## src/rtl/rca_n.sv

```systemverilog
`default_nettype none
// ============================================================================
// Module   : rca_n
// Purpose  : Pipelined unsigned ripple-carry adder. The WIDTH-bit add is cut
//            into S = WIDTH/M segments of M bits. Each segment is an M-bit
//            ripple chain of full adders in its own pipeline stage. The carry
//            between segments is registered. One operand pair is accepted per
//            clock. Sum/C_out appear S edges after sampling, counting the
//            sampling edge.
// Ports    : clk   - rising-edge clock
//            rst_n - asynchronous active-low reset; clears all registers
//            A, B  - WIDTH-bit unsigned operands, sampled every rising edge
//            Sum   - registered (A+B) mod 2^WIDTH
//            C_out - registered carry out of bit WIDTH-1, aligned with Sum
// Revision : 1.0 - initial release
// ============================================================================
module rca_n #(
  parameter int WIDTH = 16,
  parameter int M     = 4
) (
  input  logic             clk,
  input  logic             rst_n,
  input  logic [WIDTH-1:0] A,
  input  logic [WIDTH-1:0] B,
  output logic [WIDTH-1:0] Sum,
  output logic             C_out
);

  // Guard the division so a bad M is reported by the check below rather than
  // as a divide-by-zero.
  localparam int S = (M > 0) ? (WIDTH / M) : 1;

  if (M < 1 || WIDTH < 1 || (WIDTH % M) != 0) begin : g_param_check
    $error("rca_n: WIDTH (%0d) must be a positive integer multiple of M (%0d)",
           WIDTH, M);
  end

  // Aligned per-segment results and the registered carry out of each stage.
  logic [M-1:0] seg_sum   [S];
  logic         seg_carry [S];

  for (genvar j = 0; j < S; j++) begin : g_seg
    // Sum segment j is produced at the edge after stage j computes it. It
    // then waits this many extra edges so it lines up with the last stage.
    localparam int SUM_DLY = S - 1 - j;

    logic [M-1:0] a_in;
    logic [M-1:0] b_in;
    logic         carry_in;
    logic [M-1:0] add_sum;
    logic         add_carry;
    logic [M-1:0] sum_pipe [SUM_DLY+1];
    logic         carry_q;

    if (j == 0) begin : g_no_skew
      // The lowest segment adds straight from the ports with carry-in 0.
      assign a_in     = A[M-1:0];
      assign b_in     = B[M-1:0];
      assign carry_in = 1'b0;
    end else begin : g_skew
      // Operand segment j is delayed j edges. It then meets the carry that
      // stage j-1 registered for the same operand pair.
      logic [M-1:0] a_dly [j];
      logic [M-1:0] b_dly [j];

      always_ff @(posedge clk or negedge rst_n) begin
        if (!rst_n) begin
          for (int k = 0; k < j; k++) begin
            a_dly[k] <= '0;
            b_dly[k] <= '0;
          end
        end else begin
          a_dly[0] <= A[j*M +: M];
          b_dly[0] <= B[j*M +: M];
          for (int k = 1; k < j; k++) begin
            a_dly[k] <= a_dly[k-1];
            b_dly[k] <= b_dly[k-1];
          end
        end
      end

      assign a_in     = a_dly[j-1];
      assign b_in     = b_dly[j-1];
      assign carry_in = seg_carry[j-1];
    end

    // M chained full adders, pure ripple. Each bit's carry feeds the next bit.
    always_comb begin : p_ripple
      logic c;
      add_sum   = '0;
      c         = carry_in;
      for (int i = 0; i < M; i++) begin
        add_sum[i] = a_in[i] ^ b_in[i] ^ c;
        c          = (a_in[i] & b_in[i]) | (c & (a_in[i] ^ b_in[i]));
      end
      add_carry = c;
    end

    // Stage register (sum_pipe[0], carry_q) followed by the sum deskew line.
    always_ff @(posedge clk or negedge rst_n) begin
      if (!rst_n) begin
        for (int k = 0; k <= SUM_DLY; k++) begin
          sum_pipe[k] <= '0;
        end
        carry_q <= 1'b0;
      end else begin
        sum_pipe[0] <= add_sum;
        for (int k = 1; k <= SUM_DLY; k++) begin
          sum_pipe[k] <= sum_pipe[k-1];
        end
        carry_q <= add_carry;
      end
    end

    assign seg_sum[j]   = sum_pipe[SUM_DLY];
    assign seg_carry[j] = carry_q;
  end

  // Every segment tail is a register, so Sum is glitch-free between edges.
  always_comb begin
    Sum = '0;
    for (int j = 0; j < S; j++) begin
      Sum[j*M +: M] = seg_sum[j];
    end
  end

  assign C_out = seg_carry[S-1];

endmodule
`default_nettype wire

```

## config.mk

```make
export PLATFORM = asap7
export DESIGN_NAME = rca_n
export DESIGN_NICKNAME = d
export VERILOG_FILES = /design/src/rtl/rca_n.sv
export SDC_FILE = /design/constraint.sdc
export NUM_CORES = 1
export LEC_CHECK = 0
export BUFFER_PORTS_ARGS = -buffer_cell BUFx3_ASAP7_75t_R
export CAP_MARGIN = 30
export CORE_AREA = 1.2 1.2 9.8 13.3
export CORNER = BC
export CTS_CLUSTER_DIAMETER = 5
export CTS_CLUSTER_SIZE = 28
export DETAILED_ROUTE_END_ITERATION = 10
export DIE_AREA = 0 0 11 14.5
export PLACE_DENSITY_LB_ADDON = 0.12
export RECOVER_POWER = 100
export SLEW_MARGIN = 40
export SYNTH_ARGS = -nofsm -noshare
export SYNTH_HDL_FRONTEND = slang
export SYNTH_SLANG_ARGS = --single-unit
export TNS_END_PERCENT = 30
```

## constraint.sdc

```tcl
# times in ps, capacitances in fF
create_clock -name clk -period 166 [get_ports clk]
set_input_delay 16.6 -clock clk [delete_from_list [all_inputs] [get_ports clk]]
set_output_delay 16.6 -clock clk [all_outputs]
set_load 0.5 [all_outputs]
```

Word level (Yosys, flattened, before mapping)
Cells that the tools add are included.

Bits in registers: 92. Bits of input ports: 34. Output and inout bits: 17. Word-level logic and storage cells: 103.

Bitwise logic cells: 77.

Operators with widths (number): AND 1 bit (31); bitwise XOR 1 bit (31); bitwise OR 1 bit (15).

Depth between registers and ports, before layout
Gate-level depths: netlist of run 1.

Word-level depth: 9. Gate-level depth with buffers: 9. Gate-level depth less buffers: 9.

Worst setup path before layout of run 1
OpenSTA, ideal clock, no wires.

Path kind: reg-to-reg. Start point: register g_seg[1].g_skew.a_dly (netlist bit g_seg[1].a_in[0]). End point: register g_seg[1].sum_pipe[11] in the netlist's numbering. Arrival: 166.7 ps. Data required time: 151.1 ps. Slack: -15.6 ps. Stages on the path, launching flop included: 10. Buffers on the path: 0. Cell sequence: DFFASRHQNx1 -> INVx1 -> FAx1 -> INVx1 -> FAx1 -> INVx1 -> FAx1 -> INVx1 -> FAx1 -> INVx1.

Cells in the longest elaborated chain, start to end: 8.

Ends and longest elaborated chain: from (decl) (line 63) `logic [M-1:0] a_dly [j];`; from (signal, indexed assignment) (line 76) `a_dly[k] <= a_dly[k-1];`; bitwise XOR 1 bit (line 94) `c = (a_in[i] & b_in[i]) | (c & (a_in[i] ^ b_in[i]));`; AND 1 bit (line 94); bitwise OR 1 bit * (line 94); AND 1 bit * (line 94); bitwise OR 1 bit * (line 94); AND 1 bit * (line 94); bitwise OR 1 bit * (line 94); bitwise XOR 1 bit * (line 93) `add_sum[i] = a_in[i] ^ b_in[i] ^ c;`; net g_seg[1].add_sum[3] (line 50) `logic [M-1:0] add_sum;`; to (signal, indexed assignment) (line 109) `sum_pipe[k] <= sum_pipe[k-1];`; to (decl) (line 52) `logic [M-1:0] sum_pipe [SUM_DLY+1];`.

The timed path passes the listed nets; every way through them passes the cells marked *.

Final worst setup path of run 1
Ends and elaborated chain as after synthesis.

==> results of run 1 <==
[per-layer routing]
metal | GRT usage, % | wire [µm] | up-vias
M1 | - | - | 998
M2 | 9.284 | 187 | 1301
M3 | 10.46 | 317 | 104
M4 | 2.601 | 44 | 29
M5 | 2.942 | 32 | 0
M6 | 0 | 0 | 0
M7 | 0 | 0 | -
[area by class of cell]
class,instances,area [µm²],area share (%)
clock buffers,13,1.414,2.197
well taps,88,2.566,3.986
repair buffers,171,12.57,19.52
inverters,122,5.365,8.333
tie cells,92,4.024,6.250
flip-flops and latches,92,34.88,54.17
multi-input cells,17,3.324,5.163
clock inverters,3,0.2479,0.3850
[what timing repair did]
action | 4_1_cts | 5_1_grt
resized for setup | 1 | 2
setup endpoints to repair | 6 | 9
hold buffers | 101 | 16
hold endpoints to repair | 59 | 8
setup buffers | 0 | 0
[cells by family (layout without fill, tap and decap cells)]
kind of cell | after synthesis | after routing | share of synthesized area [%]
xor+xnor | 1 | 1 | 0.3936
fa+ha+maj | 15 | 15 | 6.888
buf+inv | 134 | 309 | 13.97
flops | 92 | 92 | 78.45
other cells | 1 | 92 | 0.09839
simple gates | 1 | 1 | 0.1968
[sequential cells by signal (all words and copies together), names as in the netlist]
| signal | flops |
|---|---|
| g_seg.b_in | 12 |
| g_seg.carry_q | 3 |
| C_out | 1 |
| g_seg.a_in | 12 |
| g_seg.g_skew.a_dly | 12 |
| Sum | 12 |
| g_seg.sum_pipe | 28 |
| g_seg.g_skew.b_dly | 12 |
[placed cells by master (no fill, tap or decap)]
cell and count:
INVx2 2, TIEHIx1 92, INVx1 120, DFFASRHQNx1 92, BUFx2 166, BUFx3 7
INVx3 1, FAx1 15, BUFx8 2, AND2x2 1, BUFx4 9, XOR2x1 1
INVx4 2
[how the worst min path moves through the flow]
stage	startpoint	end	cells past startpoint
after CTS	B[14]	g_seg[3].g_skew.b_dly[10]$_DFF_PN0_	3
after global routing	B[3]	g_seg[0].carry_q$_DFF_PN0_	4
after floorplan	rst_n	C_out$_DFF_PN0_	0
after global placement	A[15]	g_seg[3].g_skew.a_dly[11]$_DFF_PN0_	1
final	B[3]	g_seg[0].carry_q$_DFF_PN0_	4
after detailed placement	B[13]	g_seg[3].g_skew.b_dly[9]$_DFF_PN0_	1
[cells in the mapped netlist (all sizes together)]
master     number  area (µm²)
FA             15       3.062
TIEHI           1     0.04374
AND2            1     0.08748
XOR2            1      0.1750
INV           122       5.336
DFFASRHQN      92       34.88
BUF            12      0.8748
[per-stage QoR]
step	instance area [µm²]	worst slack [ps]	total power [W]	hold slack (ps)	instances
final	64.39	-24.11	0.001560	2.109	598
after global routing	64.39	-33.58	0.001616	0.4634	598
after CTS	64.01	-26.92	0.001582	-12.56	582
after detailed placement	54.97	-23.47	0.001059	16.83	465
after global placement	54.97	-21.92	0.001056	16.81	465
after floorplan	48.43	-15.62	0.0009800	-0.3035	335
[power by group through the flow]
stage,combinational [W],clock (W),sequential (W)
3_5_place_dp,0.000210,0,0.000849
6_report,0.000258,0.000473,0.000829
5_1_grt,0.000277,0.000505,0.000833
3_3_place_gp,0.000208,0,0.000848
2_1_floorplan,0.000133,0,0.000847
4_1_cts,0.000270,0.000483,0.000830
[critical path, cell delays in order (launching register included)]
cell and delay (ps):
DFFASRHQNx1 44, INVx2 8, FAx1 17, INVx1 12, FAx1 17, INVx1 12, FAx1 17, INVx1 12
FAx1 29, INVx1 9
==> reports/metrics.cfg, run 1 <==
[grt]
track_usage_pct=5.125
grt_max_degree=31
grt_pass1_wl_um=1031
grt_pass1_vias=2476
grt-ovfl-total=0

[critical_path]
reg2reg_depth=9
setup.worst_path.start=g_seg[1].a_in[0]$_DFF_PN0_
reg2reg_to=g_seg[1].sum_pipe[11]$_DFF_PN0_
critPathLaunchType=flip-flop
endpoint_kind=flip-flop
critPathMaxFanout=1
worstPathRequired_ps=200
cp-endpoint=g_seg[1].sum_pipe[11]$_DFF_PN0_
r2r_start=g_seg[1].a_in[0]$_DFF_PN0_
worstSetupPathType=reg -> reg
cp.arrival_ps=224
worst-r2r-setup-slack_ps=-24

[power_and_ir_drop]
vdd_drop_max_mv=5.274
pwr-share-seq_pct=53.1
clock_power_share_pct=30.3
switching_share_pct=26.74
intPower_w=0.001143
switchingPower_w=0.0004173
p_comb_share_pct=16.5
total_leakage_power_nw=24.35
power_density_mw_per_mm2=24230

[job]
cap_violations=0

[routing]
drc=0
drt_wl_total_um=582
firstDrtPassIters=2
ant_nets=0
dr_total_vias=2432
vias_per_cell=4.067
drt-wirelength-per-cell_um=0.9732
drt-initial-drc-count=64

[placed_design]
hpwlAfterDp_um=342.6
place_congestion=0.5185
io_buffers=50

[yosys]
ys_seq_area_share_pct=78.45
synth_area_um2=44.45
netlist_instances=244
syn_area_per_cell_um2=0.1822
synthDistinctLibCells=7
synth-warning-count=1
ys_ff_latch=92

[floorplan]
dieArea_um2=159.5
fp.dieH_um=14.50
die_w_um=11
initial_utilization_pct=43.86
fp.coreArea_um2=101.4
io_pins=51
num_rows=44

[sta]
skew_ps=2.997
finalSetupViolCount=6
setup_tns_ps=-77.79
fmax_mhz=5260
final_max_slew_viol_count=0
setup_ws_ps=-24.11
hold_violations=0
period_share_pct=114.5
tightest_slew_ps=98.29
relSlewSlack_pct=69.28
rsz0062_at_grt=true
fin_crit_ps=190.1

[layout]
nets=554
fin_util_pct=63.52
fillers=557
antenna_cells=0
area_growth_syn_to_layout_pct=44.84
drive_gt1_share_pct=37.25

[cts]
clockBufferDepth=2
clkLatencyLatePin_ps=47
cts_tree=done
cts_num_sinks=92
cts_root_buffer=BUFx4
htree_num_levels=3
clk_pin_slew_ps=19
cts_buffers=9

[run_status]
status=finished, violations left
violations=negative setup slack

[min_path]
hold_class=in -> reg

Note: power is estimated with default switching activity, not from simulation.
==> inputs of run 2 (changes only) <==
REMOVE_ABC_BUFFERS = 1   (was unset)
==> run 2 against run 1 <==
Compared with the run above:
- wire length increased by 3.4%
- via count is 2.8% higher
- sequential power is essentially flat
- register-to-register slack better by 2 ps
- largest power group unchanged
- the run still ends with negative setup slack unresolved
- global-route usage about the same
- total power rose by 0.25%
- clock skew is 1.1 ps higher
- setup slack improved by 1.9 ps
- count of clock-buffer cells in the layout is 2 lower
- largest cell class unchanged
- critical endpoint unchanged
==> reports/metrics.cfg, run 2 (same netlist as run 1, synthesis figures left out) <==
[cts]
clk_pin_slew_ps=19
clkLatencyLatePin_ps=49
cts_buffers=9
clockBufferDepth=2
cts_tree=done
cts_num_sinks=92
htree_num_levels=3
post-cts-setup-buffers=0
cts_root_buffer=BUFx4

[critical_path]
critPathLaunchType=flip-flop
cp.arrival_ps=224
worstSetupPathType=reg -> reg
endpoint_kind=flip-flop
critPathMaxFanout=1
worstPathRequired_ps=202

[min_path]
hold_class=in -> reg

[sta]
rsz0062_at_grt=true
setup_ws_ps=-22.22
final_max_slew_viol_count=0
hold_violations=0
skew_ps=4.115
period_share_pct=113.4
fin_crit_ps=188.2
fmax_mhz=5313
relSlewSlack_pct=65.48
finalSetupViolCount=6
tightest_slew_ps=110.5

[floorplan]
num_rows=44
io_pins=51
fp.coreArea_um2=101.4
die_w_um=11
dieArea_um2=159.5
fp.dieH_um=14.50
initial_utilization_pct=43.86

[power_and_ir_drop]
vdd_drop_max_mv=5.166
power_density_mw_per_mm2=24330
total_leakage_power_nw=24.32

[routing]
vias_per_cell=4.188
dr_total_vias=2500
drt_wl_total_um=602
drc=0
ant_nets=0
drt-initial-drc-count=55
drt-wirelength-per-cell_um=1.008
firstDrtPassIters=2

[layout]
antenna_cells=0
nets=553
drive_gt1_share_pct=37.13
final_cell_mix=164 x BUFx2, 120 x INVx1, 92 x DFFASRHQNx1, 92 x TIEHIx1, 15 x FAx1
fin_util_pct=63.43
area_growth_syn_to_layout_pct=44.64
fin_cells=597
largest_reg_flops=28
layout_commonest_cell=BUFx2
max_flop_register=g_seg.sum_pipe

[placed_design]
hpwlAfterDp_um=360.1
place_congestion=0.5073
dp_cells=464
io_buffers=50
pre_cts_ws_ps=-22.39

[grt]
grt_pass1_vias=2513
grt_pass1_wl_um=1027
track_usage_pct=5.118
grt-ovfl-total=0
grt_max_degree=35

[run_status]
violations=negative setup slack
status=finished, violations left

[job]
cap_violations=0

[run 2: cell types whose count changed in the layout (fill, tap and decap cells not counted), sizes merged]
cell	change
BUF	-3
INV	+2
[run 2: cell type report]
type	count	area, µm²
multi-input cells	17	3.324
fillers	572	37.06
inverters	122	5.365
repair buffers	170	12.50
tie cells	92	4.024
well taps	88	2.566
clock inverters	5	0.4228
flip-flops and latches	92	34.88
clock buffers	11	1.225
[run 2: critical path, stage by stage, from the launching register on]
cell and delay (ps):
DFFASRHQNx1 44, INVx2 8, FAx1 17, INVx1 12
FAx1 17, INVx1 12, FAx1 17, INVx1 12
FAx1 29, INVx1 8
[run 2: repair_timing]
action	4_1_cts	5_1_grt
setup endpoints to repair	6	9
gates cloned	0	0
hold buffers	102	15
gates resized for setup	0	2
endpoints found under the hold margin	63	8
[run 2: per-stage QoR]
stage	total power (W)	area (µm²)	hold WS [ps]	TNS [ps]
2_1_floorplan	0.0009585	47.56	-0.3035	-46.86
3_3_place_gp	0.001057	54.94	16.80	-66.84
3_5_place_dp	0.001060	54.94	16.85	-69.22
4_1_cts	0.001588	64.02	-12.75	-85.51
5_1_grt	0.001619	64.30	1.775	-135.0
6_report	0.001564	64.30	2.823	-74.08
[run 2: where the power goes]
part,switching [W],internal [W],total [W]
clock network,0.000281,0.000197,0.000478
logic,0.000127,0.000131,0.000257
registers,0.0000274,0.000802,0.000829
[run 2: final timing paths]
path                                                     from  slack, ps  cells past startpoint                                 end
min in group asynchronous                               rst_n         15                      4      g_seg[1].sum_pipe[4]$_DFF_PN0_
setup / recovery                   g_seg[1].a_in[0]$_DFF_PN0_        -22                      9     g_seg[1].sum_pipe[11]$_DFF_PN0_
max in group asynchronous                               rst_n        114                      4      g_seg[3].sum_pipe[3]$_DFF_PN0_
setup reg to reg                   g_seg[1].a_in[0]$_DFF_PN0_        -22                      9     g_seg[1].sum_pipe[11]$_DFF_PN0_
hold / removal                                           A[8]          3                      4  g_seg[2].g_skew.a_dly[4]$_DFF_PN0_
hold reg to reg            g_seg[3].g_skew.b_dly[4]$_DFF_PN0_         28                      1          g_seg[3].b_in[0]$_DFF_PN0_
[run 2: metal layers]
metal | track usage (%) | wire length [µm]
M2 | 8.683 | 194
M3 | 10.88 | 323
M4 | 2.276 | 48
M5 | 3.326 | 35
M6 | 0 | 0
M7 | 0 | 0
==> inputs of run 3 (changes only) <==
CTS_BUF_LIST = BUFx16f_ASAP7_75t_R   (was unset)
==> run 3 against run 2 <==
Compared with the run above:
- the run still ends with negative setup slack unresolved
- setup slack better by 0.33 ps
- sequential cell count did not move
- cell count down 6.7%
- critical path depth unchanged
- core utilization fell by 1.2 points
- first-iteration DRC count is 35% higher
- maximum frequency rose by 0.18%
- count of clock-buffer cells in the layout down 2
- clock power increased by 78%
- largest cell class unchanged
- largest power group is now the clock network
- global-route usage is 0.28 points lower
==> reports/metrics.cfg, run 3 (same netlist as run 1, synthesis figures left out) <==
[run_status]
violations=negative setup slack
status=finished, violations left

[routing]
dr_total_vias=2316
drt-initial-drc-count=74
wl_m2_um=172
ant_nets=0
drc=0
drt-wirelength-per-cell_um=0.9820
drt_wl_total_um=547
m4_length_um=48
wl_m3_um=294
firstDrtPassIters=4
vias_per_cell=4.158

[sta]
relSlewSlack_pct=62.81
finalSetupViolCount=6
fmax_mhz=5322
skew_ps=3.946
tightest_slew_ps=119.0
rsz0062_at_grt=true
period_share_pct=113.2
fin_crit_ps=187.9
final_max_slew_viol_count=0
hold_violations=0
setup_ws_ps=-21.89

[cts]
clk_pin_slew_ps=10
clkLatencyLatePin_ps=39
cts_num_sinks=92
cts_tree=done
post-cts-setup-buffers=0
clockBufferDepth=2
cts_buffers=9
cts_root_buffer=BUFx16f
htree_num_levels=3

[critical_path]
worstSetupPathType=reg -> reg
cp.arrival_ps=211
endpoint_kind=flip-flop
critPathLaunchType=flip-flop
worstPathRequired_ps=189
reg2reg_depth=9
critPathMaxFanout=1

[min_path]
min_path_cells=3
hold_class=in -> reg

[floorplan]
initial_utilization_pct=43.86
fp.dieH_um=14.50
num_rows=44
die_w_um=11
dieArea_um2=159.5
io_pins=51
fp.coreArea_um2=101.4

[placed_design]
hpwlAfterDp_um=360.1
io_buffers=50
place_congestion=0.5073

[layout]
antenna_cells=0
area_growth_syn_to_layout_pct=42.02
final_cell_mix=124 x BUFx2, 121 x INVx1, 92 x DFFASRHQNx1, 92 x TIEHIx1, 15 x FAx1
layout_commonest_cell=BUFx2
largest_reg_flops=28
nets=513
max_flop_register=g_seg.sum_pipe
drive_gt1_share_pct=31.56
fin_util_pct=62.28

[grt]
grt_max_degree=38
track_usage_pct=4.843
grt_pass1_vias=2350
grt_pass1_wl_um=962
grt_busiest_layer=M3
grt-ovfl-total=0
use_m2_pct=7.670
grt_use_m4_pct=2.551
m3_usage_pct=10.35

[power_and_ir_drop]
power_w=0.001920
total_leakage_power_nw=24.58
vdd_drop_max_mv=10.61
power_density_mw_per_mm2=30410

[job]
cap_violations=0

run 3: cell types whose count changed in the layout (fill, tap and decap cells not counted), sizes merged:
cell | previous run | this run
INV | 127 | 129
BUF | 181 | 139
run 3: worst max-delay path: stages (launching register included):
cell	delay (ps)
DFFASRHQNx1	41
INVx2	8
FAx1	17
INVx1	12
FAx1	17
INVx1	12
FAx1	17
INVx1	12
FAx1	29
INVx1	8
run 3: path summary, 6_finish.rpt:
| kind | startpoint | to | slack [ps] |
|---|---|---|---|
| min in group asynchronous | rst_n | Sum[6]$_DFF_PN0_ | 12 |
| max reg2reg | g_seg[1].a_in[0]$_DFF_PN0_ | g_seg[1].sum_pipe[11]$_DFF_PN0_ | -22 |
| max in group asynchronous | rst_n | g_seg[1].sum_pipe[11]$_DFF_PN0_ | 71 |
| min reg2reg | g_seg[0].sum_pipe[5]$_DFF_PN0_ | Sum[1]$_DFF_PN0_ | 29 |
| max | g_seg[1].a_in[0]$_DFF_PN0_ | g_seg[1].sum_pipe[11]$_DFF_PN0_ | -22 |
| min | B[8] | g_seg[2].g_skew.b_dly[4]$_DFF_PN0_ | 2 |
run 3: metrics by stage:
step           setup slack, ps  setup TNS, ps  area (µm²)  hold WS, ps  std cells
2_1_floorplan           -15.62         -46.86       47.56      -0.3035        323
3_3_place_gp            -22.07         -66.84       54.94        16.80        464
3_5_place_dp            -22.39         -69.22       54.94        16.85        464
4_1_cts                 -24.14         -81.32       63.96       0.4746        557
5_1_grt                 -32.71         -138.9       63.13        1.285        557
6_report                -21.89         -69.25       63.13        2.064        557
run 3: power by group:
part / total (W) / leakage [nW] / switching [W] / internal (W)
Clock: 0.000851 / 3.29 / 0.000338 / 0.000513
Combinational: 0.000232 / 10.3 / 0.000120 / 0.000112
Sequential: 0.000837 / 11.0 / 0.0000273 / 0.000810
run 3: cell type report:
| type | instances | area, µm² |
|---|---|---|
| clock inverter | 7 | 0.5249 |
| tap | 88 | 2.566 |
| clock buffer | 9 | 2.887 |
| tie | 92 | 4.024 |
| inverter | 122 | 5.365 |
| multi-input combinational | 17 | 3.324 |
| fill | 564 | 38.23 |
| sequential | 92 | 34.88 |
| timing repair buffer | 130 | 9.564 |
run 3: timing repair:
| action | 4_1_cts | 5_1_grt |
|---|---|---|
| pin swaps | 0 | 0 |
| hold buffers | 77 | 0 |
| setup endpoints to repair | 6 | 9 |
| gates resized for setup | 0 | 2 |
| endpoints found under the hold margin | 63 | 0 |
run 3: routing by layer:
layer / up-vias / part of all wire, %
M7: - / 0
M1: 918 / -
M6: 0 / 0
M5: 0 / 5.7
M3: 85 / 54
M2: 1284 / 31
M4: 29 / 8.8
